**config.mk**
```make
export PLATFORM = asap7
export DESIGN_NAME = if_id_reg
export DESIGN_NICKNAME = d
export VERILOG_FILES = /design/src/rtl/if_id_reg.sv
export SDC_FILE = /design/constraint.sdc
export NUM_CORES = 1
export LEC_CHECK = 0
export BUFFER_PORTS_ARGS = -buffer_cell BUFx2_ASAP7_75t_R
export CORE_UTILIZATION = 45
export CORNER = TC
export CTS_CLUSTER_SIZE = 20
export DETAILED_ROUTE_END_ITERATION = 7
export PLACE_DENSITY = 0.78
export SYNTH_ARGS = -nofsm -noshare
export SYNTH_HDL_FRONTEND = slang
export SYNTH_SLANG_ARGS = --single-unit
export TNS_END_PERCENT = 10
```
**constraint.sdc**
```tcl
# times in ps, capacitances in fF
create_clock -name clk -period 270 [get_ports clk]
set_input_delay 81 -clock clk [delete_from_list [all_inputs] [get_ports clk]]
set_output_delay 81 -clock clk [all_outputs]
set_load 2 [all_outputs]
```
**src/rtl/if_id_reg.sv**
```systemverilog
// -----------------------------------------------------------------------------
// if_id_reg
//   IF/ID pipeline register with bubble insertion, stall hold, and HLT
//   detection. Each clock edge applies flush > halted-hold > stall > capture.
//   A captured HLT instruction moves the stage into HALTED, which raises hlt
//   and freezes the stage until a flush kills the HLT or reset is applied.
//   Every output is taken directly from a flop, so there is no combinational
//   path from any input to any output.
//
// Parameters
//   NOP_INSTR    instruction value driven while the stage holds a bubble
//   HLT_OPCODE   opcode (instr[15:12]) that identifies HLT
//
// Ports
//   clk           in   1   sole clock, rising edge
//   rst_n         in   1   asynchronous active-low reset
//   pc_in         in   16  PC of the instruction being fetched this cycle
//   instr_in      in   16  instruction memory read data for pc_in
//   stall         in   1   hold the stage contents
//   flush         in   1   kill the fetched instruction (branch/jump taken)
//   instr_out     out  16  registered instruction to decode
//   pc_plus1_out  out  16  registered pc_in + 1
//   valid_out     out  1   instr_out is a real, non-squashed instruction
//   hlt           out  1   registered halt request to the program counter
//   stall_cnt     out  8   saturating count of stalled cycles since reset
// -----------------------------------------------------------------------------
module if_id_reg #(
  parameter logic [15:0] NOP_INSTR  = 16'h0000,
  parameter logic [3:0]  HLT_OPCODE = 4'hF
) (
  input  logic        clk,
  input  logic        rst_n,
  input  logic [15:0] pc_in,
  input  logic [15:0] instr_in,
  input  logic        stall,
  input  logic        flush,
  output logic [15:0] instr_out,
  output logic [15:0] pc_plus1_out,
  output logic        valid_out,
  output logic        hlt,
  output logic [7:0]  stall_cnt
);

  typedef enum logic {
    RUN    = 1'b0,
    HALTED = 1'b1
  } state_e;

  state_e      state_q,    state_d;
  logic [15:0] instr_q,    instr_d;
  logic [15:0] pc_plus1_q, pc_plus1_d;
  logic        valid_q,    valid_d;
  logic [7:0]  cnt_q,      cnt_d;

  // Next-state logic for the stage contents and the RUN/HALTED machine.
  always_comb begin
    // NOTE: every signal gets a hold default before any branch so no path
    // leaves a variable unassigned, which would infer a latch.
    state_d    = state_q;
    instr_d    = instr_q;
    pc_plus1_d = pc_plus1_q;
    valid_d    = valid_q;

    if (flush) begin
      // Squash into a bubble; the PC link value is deliberately kept.
      instr_d = NOP_INSTR;
      valid_d = 1'b0;
      state_d = RUN;
    end else if (state_q == HALTED) begin
      // Frozen: instr_in and stall are ignored until flush or reset.
    end else if (stall) begin
      // Hold everything.
    end else begin
      instr_d    = instr_in;
      pc_plus1_d = pc_in + 16'd1;  // wraps 16'hFFFF to 16'h0000
      valid_d    = 1'b1;
      if (instr_in[15:12] == HLT_OPCODE) begin
        state_d = HALTED;
      end
    end
  end

  // Stall counter counts only real stalls: a halted stage or a flush in the
  // same cycle does not count. It sticks at all-ones rather than wrapping.
  always_comb begin
    cnt_d = cnt_q;
    if (state_q == RUN && stall && !flush && cnt_q != 8'hFF) begin
      cnt_d = cnt_q + 8'd1;
    end
  end

  // NOTE: sequential state uses non-blocking assignments so all flops sample
  // their next-state values from the same edge, independent of statement order.
  always_ff @(posedge clk or negedge rst_n) begin
    if (!rst_n) begin
      state_q    <= RUN;
      instr_q    <= NOP_INSTR;
      pc_plus1_q <= 16'h0000;
      valid_q    <= 1'b0;
      cnt_q      <= 8'h00;
    end else begin
      state_q    <= state_d;
      instr_q    <= instr_d;
      pc_plus1_q <= pc_plus1_d;
      valid_q    <= valid_d;
      cnt_q      <= cnt_d;
    end
  end

  assign instr_out    = instr_q;
  assign pc_plus1_out = pc_plus1_q;
  assign valid_out    = valid_q;
  assign hlt          = (state_q == HALTED);
  assign stall_cnt    = cnt_q;

endmodule

```
==> results of run 1 <==
[metrics by stage]
| step | hold WS (ps) | TNS [ps] | util [%] |
|---|---|---|---|
| finish | 36.1 | 0 | 61.5 |
| CTS | 34.9 | 0 | 61.3 |
| detailed placement | 58.7 | 0 | 60.5 |
| global route | 32.1 | -1.81 | 61.5 |
| global placement | 57.9 | 0 | 60.5 |
| floorplan | 56.0 | 0 | - |
[state kept, by name, indices dropped and copies added (netlist names)]
name          count
valid_out         1
pc_plus1_out     16
stall_cnt         8
hlt               1
instr_out        16
[worst max-delay path, stage by stage, from the launching register on]
cell and delay [ps]:
DFFASRHQNx1_ASAP7_75t_R 81, OR4x1_ASAP7_75t_R 45, OR4x2_ASAP7_75t_R 58, OR4x1_ASAP7_75t_R 46
XNOR2x1_ASAP7_75t_R 14
[power groups by stage]
| stage | Combinational [mW] | Clock, mW | Sequential (mW) |
|---|---|---|---|
| floorplan | 0.100 | 0 | 0.209 |
| global placement | 0.164 | 0 | 0.208 |
| detailed placement | 0.166 | 0 | 0.209 |
| CTS | 0.164 | 0.0898 | 0.204 |
| global route | 0.175 | 0.0941 | 0.206 |
| finish | 0.166 | 0.0888 | 0.204 |
[how the worst max path moves through the flow]
stage | cells past startpoint | slack (ps) | to | start
3_3_place_gp | 6 | 8 | pc_plus1_out[13]$_DFFE_PN0P_ | pc_in[2]
3_5_place_dp | 6 | 5 | pc_plus1_out[15]$_DFFE_PN0P_ | pc_in[2]
6_report | 4 | 5 | stall_cnt[6]$_DFFE_PN0P_ | stall_cnt[0]$_DFFE_PN0P_
4_1_cts | 2 | 0.7 | hlt | hlt$_DFF_PN0_
2_1_floorplan | 4 | 21 | stall_cnt[6]$_DFFE_PN0P_ | stall_cnt[0]$_DFFE_PN0P_
5_1_grt | 2 | -2 | stall_cnt[0] | stall_cnt[0]$_DFFE_PN0P_
[what timing repair did]
item	in CTS	in global routing
setup endpoints to repair	1	5
resized for setup	0	4
setup buffers	0	1
[synth_stat cells (2+ instances only)]
cell type	n	area (um2)
OR3x1_ASAP7_75t_R	4	0.350
OAI21x1_ASAP7_75t_R	4	0.467
XOR2x2_ASAP7_75t_R	10	1.60
NOR2x1_ASAP7_75t_R	4	0.350
AOI21x1_ASAP7_75t_R	5	0.583
AO21x1_ASAP7_75t_R	2	0.175
AND4x1_ASAP7_75t_R	9	0.919
AND5x1_ASAP7_75t_R	2	0.233
AND3x1_ASAP7_75t_R	6	0.525
XNOR2x1_ASAP7_75t_R	2	0.350
OA21x2_ASAP7_75t_R	20	2.04
NAND2x1_ASAP7_75t_R	13	1.14
AND2x2_ASAP7_75t_R	5	0.437
OR4x1_ASAP7_75t_R	3	0.306
XNOR2x2_ASAP7_75t_R	2	0.321
BUFx2_ASAP7_75t_R	6	0.437
DFFASRHQNx1_ASAP7_75t_R	42	15.9
INVx1_ASAP7_75t_R	43	1.88
AO22x1_ASAP7_75t_R	16	2.10
[layout make-up]
| class | instances | area share (%) |
|---|---|---|
| clock inverter | 2 | 0.392 |
| tap | 60 | 4.28 |
| clock buffer | 6 | 1.07 |
| sequential | 42 | 39.0 |
| timing repair buffer | 89 | 16.4 |
| tie | 42 | 4.50 |
| inverter | 44 | 4.78 |
| multi-input combinational | 109 | 29.6 |
[routing by layer]
| layer | wire [um] | GRT usage, % | up-vias |
|---|---|---|---|
| M7 | 0 | 0 | - |
| M2 | 208 | 15.6 | 1218 |
| M5 | 23 | 2.00 | 0 |
| M1 | - | - | 876 |
| M3 | 293 | 15.3 | 155 |
| M6 | 0 | 0 | 0 |
| M4 | 87 | 4.17 | 37 |
[cell families after synthesis]
| family | count (synthesis) | share of synthesized area [%] |
|---|---|---|
| AOI/OAI and AO/OA | 47 | 17.6 |
| buffers and inverters | 51 | 8.07 |
| and+or+nand+nor | 48 | 14.6 |
| other | 1 | 0.143 |
| xor gates and xnor gates | 14 | 7.45 |
| DFF | 42 | 52.1 |
==> results list, run 1 <==
- The flow ran to the end, and the final reports show no timing, DRC or antenna violations.
* Most used cells in the layout excluding fill and tap cells: BUFx2_ASAP7_75t_R (80), INVx1_ASAP7_75t_R (42), DFFASRHQNx1_ASAP7_75t_R (42), TIEHIx1_ASAP7_75t_R (42), OA21x2_ASAP7_75t_R (20)
* Net count, final: 369
* Crit path kind: flop to flop
- Design Power: approximately 460 uW
* Number of buffers inserted by port buffering: 77
- Worst-margin pin slew: 185 ps
- Via count: about 2,300
- Wire length of the first global-routing pass: 996 um
* Routed wire length: 611 um
* Maximum number of pins on one net before global-route repair: 43
* Clock power frac: about a fifth
- Row count: 30
- Worst skew pair latency: 55 ps
* Via density per instance: 5.80
* Primary FF master, synth: DFFASRHQNx1_ASAP7_75t_R
- Routability congestion estimate from global placement: 0.539
* Reg-to-reg critical path startpoint: stall_cnt[0]$_DFFE_PN0P_
* Relative slew margins: a little over two fifths
- Antenna cells: 0
* Max Buffers Root-to-Sink: 2
- Of the cells placed in the final design, the portion with a size suffix greater than 1 is 41.3%.
- For this run, design rule violations remaining after detail routing come to 0.
- Post-route insts no fill: 394
- Total Routing Usage GR: around 7.6%
- Layout Area Growth over Synthesis: 33.9%
* Die area: 105 um2
* Most frequent standard cell in the layout excluding fill and tap cells: BUFx2_ASAP7_75t_R
- Detailed Route Iter0 Violations: 64
- Global route overflow: 0
* Detailed-placement wirelength estimate: 468 um
- Power per Cell Area: 11,200 mW/mm2
- After clock tree synthesis, the clock-pin slew on the worst setup and hold paths is roughly 42 ps.
* Average size of a mapped cell: between 0.15 and 0.2 um2
- Design area: 40.9 um2
* Static leakage: between 20 and 30 nW
* Design internal power: slightly below 300 uW
* Height of the die: 10.2 um
- Fill count: 373
- Hold path startpoint: instr_in[1]
- In this run the power spent charging and discharging nets is ~160 uW.
- Effective utilization at floorplan: roughly 46%
- H-tree depth reported by CTS: 2
* Arrival @ worst endpoint: 302 ps
* Hold-fix buffer count after cts: 0
- Final setup violation count: 0
* Least setup slack across all paths after layout: 5.46 ps
- Registers take 15.9 um2.
- The number of clock buffers added by TritonCTS is 5.
* Critical path startpoint category: flop
* Shortest clock period the worst path allows after layout: 265 ps
* Sequential-to-total area share from yosys stat: 52.1%
- IR Drop Worst-Case VDD: approximately 2.8 mV
* Die boundary width: 10.2 um
- FMAX: 3.78 GHz
- Syn Inst Count: 203
- The worst setup path is captured at a flop.
* Post-synthesis cell type count: 24
- Clock sink count: 42
* Worst hold stages: 2
- Combinational cells account for between 30% and 40% of the total power.
- TritonCTS clock tree: done
- Number of global-route vias before repair: ~2,300
* Core region area: 66.5 um2
* Combined area of the multi-input logic cells: 12.1 um2
* Worst slack after detailed placement: 5.41 ps
- Sequential fraction of design power: about 45%
- Setup repair after global routing could not meet its margin everywhere.
- Counting cells, the worst reg-to-reg path comes to 4.
- Counting flops and latches in the post-synthesis netlist gives 42.
* Capturing point of the worst reg2reg path: stall_cnt[6]$_DFFE_PN0P_
- Final clock skew: 6.34 ps
* Total placed cells including tap cells: 386
- Switching portion of total power: 35.9%
- The final number of hold-violating endpoints is 0.
- Antenna Violating Nets Remaining: 0
- Cell Area, Placed: roughly 40 um2
- The path with the worst hold slack has its endpoint at instr_out[1]$_DFFE_PN0P_.
- For this run, the detailed router's first-pass iteration total came to 3.
* Async set-reset flop share out of synthesis: 100%
* R2R setup slack: 5 ps
* Max-capacitance violation count: 0
- After layout, the worst path uses 98.0% of the clock period.
- Of all nets on the critical path, the largest fanout is 5.
- Ys Warns: 1
- Worst min-delay path class: input port to flop
* I/O Pins: 78
- Root buffer selected by CTS: BUFx2_ASAP7_75t_R
- Average wire length per cell after detail routing: 1.55 um
- Max Slew Vio Count: 0
- The mapped netlist covers between 30 and 40 um2.
- Data on the critical path is required at its endpoint by 307 ps.
(Power assumes the default switching activity.)
==> run 2: changes to the inputs <==
==> constraint.sdc (replaced) <==
# times in ps, capacitances in fF
create_clock -name clk -period 340 [get_ports clk]
set_input_delay 102 -clock clk [delete_from_list [all_inputs] [get_ports clk]]
set_output_delay 102 -clock clk [all_outputs]
set_load 2 [all_outputs]
==> run 2 against run 1 <==
  * Combinational power fell by 27%
  * Design area fell by 2.0%
  * Setup slack improved by 51 ps
  * Sequential power fell by 20%
  * Count of clock-buffer cells in the layout did not move
  * Die area did not move
  * Hold slack improved by 21 ps
  * Clock skew fell by 1.2 ps
  * Power fell by 23%
==> results list, run 2 (same netlist as run 1, synthesis figures left out) <==
* Run status: complete, no violations
- Final clock skew: 5.19 ps (-1.15 ps)
- The detailed-routed wire length on M4 is 74 um (-15%).
- The library cell used most frequently in the layout, excluding fill and tap cells, is BUFx2_ASAP7_75t_R.
* Hold path startpoint: pc_plus1_out[8]$_DFFE_PN0P_
- Routability congestion estimate from global placement: 0.543 (+0.71%)
- Capture endpoint of the worst hold path: pc_plus1_out[8]$_DFFE_PN0P_
* Static leakage: 25.3 nW (-4.6%)
- Wire length of the first global-routing pass: 964 um (-3.2%)
- Sequential fraction of design power: 46.4% (+1.9 points)
* Share of post-route cells with drive strength above 1: 39.2% (-2.1 points)
* Effective utilization at floorplan: 45.9% (unchanged)
- The worst setup path is captured at an output port.
* Worst endpoint required time: 238 ps (-69 ps)
- The worst slack on hold paths was 57.0 ps (+20.9 ps).
- The layout filler cell count came to 388 (+4.0%).
- Reg-to-reg critical path startpoint: stall_cnt[0]$_DFFE_PN0P_
- Clock tree synthesis selected as its root buffer the cell BUFx2_ASAP7_75t_R.
- M3 usage: 14.6% (-0.68 points)
- The count of hold-fix buffers inserted at cts came to 0 (unchanged).
- The worst slew slack as a fraction of its limit is 43.4% (+1.2 points).
- IR Drop Worst-Case VDD: 2.13 mV (-25%)
* Cells traversed along the worst timing path: INVx2 > BUFx2
- The M2 layer usage reported by global route came to 14.4% (-1.2 points).
- The sum of negative setup slack came to 0 ps (unchanged).
- R2R setup slack: 78 ps (+72 ps)
- The final wirelength came to 592 um (-3.1%).
* Antenna cells: 0 (unchanged)
* Arrival @ worst endpoint: 181 ps (-120 ps)
- The top cell types in the final layout, fill and taps aside, are BUFx2_ASAP7_75t_R (82), INVx1_ASAP7_75t_R (43), DFFASRHQNx1_ASAP7_75t_R (42), TIEHIx1_ASAP7_75t_R (42), OA21x2_ASAP7_75t_R (20).
- The residual DRC count was 0 (unchanged).
* Maximum number of pins on one net before global-route repair: 43 (unchanged)
- Power per Cell Area: 8830 mW/mm2 (-21%)
* Via count: 2,248 (-1.7%)
* Clock power frac: 19.3% (about the same)
- TritonCTS built the clock tree.
- The post-DP HPWL came to 456 um (-2.6%).
- Cts repair resizes: 0 (unchanged)
* Setup repair after global routing missed its margin: no
* Worst hold stages: 1 (-1)
* Maximum fanout count along the critical path: 6 (+1)
* Number of global-route vias before repair: 2,181 (-3.5%)
* Total Routing Usage GR: 7.30% (-0.26 points)
- The count of buffers inserted at the top-level ports was 77 (unchanged).
- Max Slew Vio Count: 0 (unchanged)
- The standard cell core area came to 66.5 um2 (unchanged).
* Worst-margin pin slew: 181 ps (-3.94 ps)
* Average wire length per cell after detail routing: 1.54 um (-0.59%)
- Critical path startpoint category: flop
- Clock sink count: 42 (unchanged)
- Clock slew at the register clock pins of the worst setup and hold paths: 36 ps (-7 ps)
- The number of buffers on the longest clock path came to 2 (unchanged).
* Hold Violations, Final: 0 (unchanged)
- The post-CTS setup buffer count came to 0 (unchanged).
- M4 usage in global routing: 4.21% (+0.040 points)
- The placement row count came to 30 (unchanged).
- The total overflow reported by the global router is 0 (unchanged).
* Max-capacitance violation count: 0 (unchanged)
* Worst skew pair latency: 53 ps (-2 ps)
* Via density per instance: 5.85 (+0.90%)
- Worst reg2reg path depth: 4 (unchanged)
* Die boundary width: 10.2 um (unchanged)
* Detailed Route Iter0 Violations: 42 (-34%)
- Layout Area Growth over Synthesis: 31.2%
- Crit path kind: flop to output port
- Library cell contributing the largest single delay on the critical path: DFFASRHQNx1_ASAP7_75t_R
* Switching Power: 122 uW (-26%)
* Wire length on M2: 212 um (+1.9%)
- DRT Pass-1 Iters: 2 (-1)
* Shortest clock period the worst path allows after layout: around 280 ps
* I/O Pins: 78 (unchanged)
* Worst min-delay path class: flop to flop
* Die area: 105 um2 (unchanged)
- The switching part of the total power is 34.6% (-1.3 points).
- The portion of total power attributed to combinational logic came to 34.3% (-1.8 points).
- The total CTS buffers came to 5 (unchanged).
* Net count, final: 361 (-2.2%)
* Crit path largest cell delay: 79 ps (-3 ps)
- Layer with the highest usage after global routing: M3
- M3 routed wirelength: 276 um (-5.8%)
* Capturing point of the worst reg2reg path: stall_cnt[6]$_DFFE_PN0P_
- Final cycle utilization of the critical path: 83.3%
- Final setup violation count: 0 (unchanged)
- Height of the die: 10.2 um (unchanged)
* Design internal power: 231 uW (-21%)
- FMAX: 3.53 GHz
* H-tree depth reported by CTS: 2 (unchanged)
* Antenna Violating Nets Remaining: 0 (unchanged)
run 2: cell types whose count changed in the layout (fill, tap and decap cells not counted):
cell               change
BUFx3_ASAP7_75t_R     -11
BUFx2_ASAP7_75t_R      +2
BUFx8_ASAP7_75t_R      +1
INVx1_ASAP7_75t_R      +1
INVx2_ASAP7_75t_R      -1
INVx3_ASAP7_75t_R      -1
INVx4_ASAP7_75t_R      -1
run 2: worst max-delay path by stage:
stage | endpoint | startpoint | slack, ps | depth (start not counted)
floorplan | pc_plus1_out[13]$_DFFE_PN0P_ | pc_in[3] | 75 | 5
global placement | pc_plus1_out[6]$_DFFE_PN0P_ | pc_in[0] | 31 | 6
detailed placement | pc_plus1_out[6]$_DFFE_PN0P_ | pc_in[0] | 29 | 6
CTS | hlt | hlt$_DFF_PN0_ | 56 | 2
global route | stall_cnt[0] | stall_cnt[0]$_DFFE_PN0P_ | 47 | 2
finish | hlt | hlt$_DFF_PN0_ | 57 | 2
run 2: critical path: cells and delay by family, from the launching register on:
kind / cells / cell delay [ps]
buffers and inverters: 2 / 49
flip-flops: 1 / 79
run 2: power groups by stage:
stage / Clock [mW] / Sequential (mW) / Combinational (mW)
6_report: 0.0682 / 0.164 / 0.121
5_1_grt: 0.0730 / 0.166 / 0.128
4_1_cts: 0.0699 / 0.164 / 0.122
3_5_place_dp: 0 / 0.168 / 0.122
3_3_place_gp: 0 / 0.168 / 0.120
2_1_floorplan: 0 / 0.166 / 0.0798
run 2: per-stage QoR:
stage          power, mW  instances  utilization, %  cell area, um2  worst slack, ps
2_1_floorplan      0.245        244               -            32.3             74.7
5_1_grt            0.367        384            60.2            40.1             46.7
4_1_cts            0.356        384            60.2            40.1             56.0
3_3_place_gp       0.288        378            59.4            39.5             31.4
3_5_place_dp       0.290        378            59.4            39.5             29.1
6_report           0.354        384            60.2            40.1             56.6
run 2: cell type report:
cell class              count  area, um2  share of cell area (%)
inverters                  44       1.94                    4.84
repair buffers             81       5.96                    14.9
multi-input cells         109       12.1                    30.2
clock buffers               6      0.539                    1.35
flip-flops and latches     42       15.9                    39.8
well taps                  60       1.75                    4.37
tie cells                  42       1.84                    4.59
run 2: routing by layer:
metal,part of all wire (%),up-vias
M5,4.7,0
M1,-,858
M2,36,1201
M3,47,148
M4,13,41
M6,0,0
M7,0,-
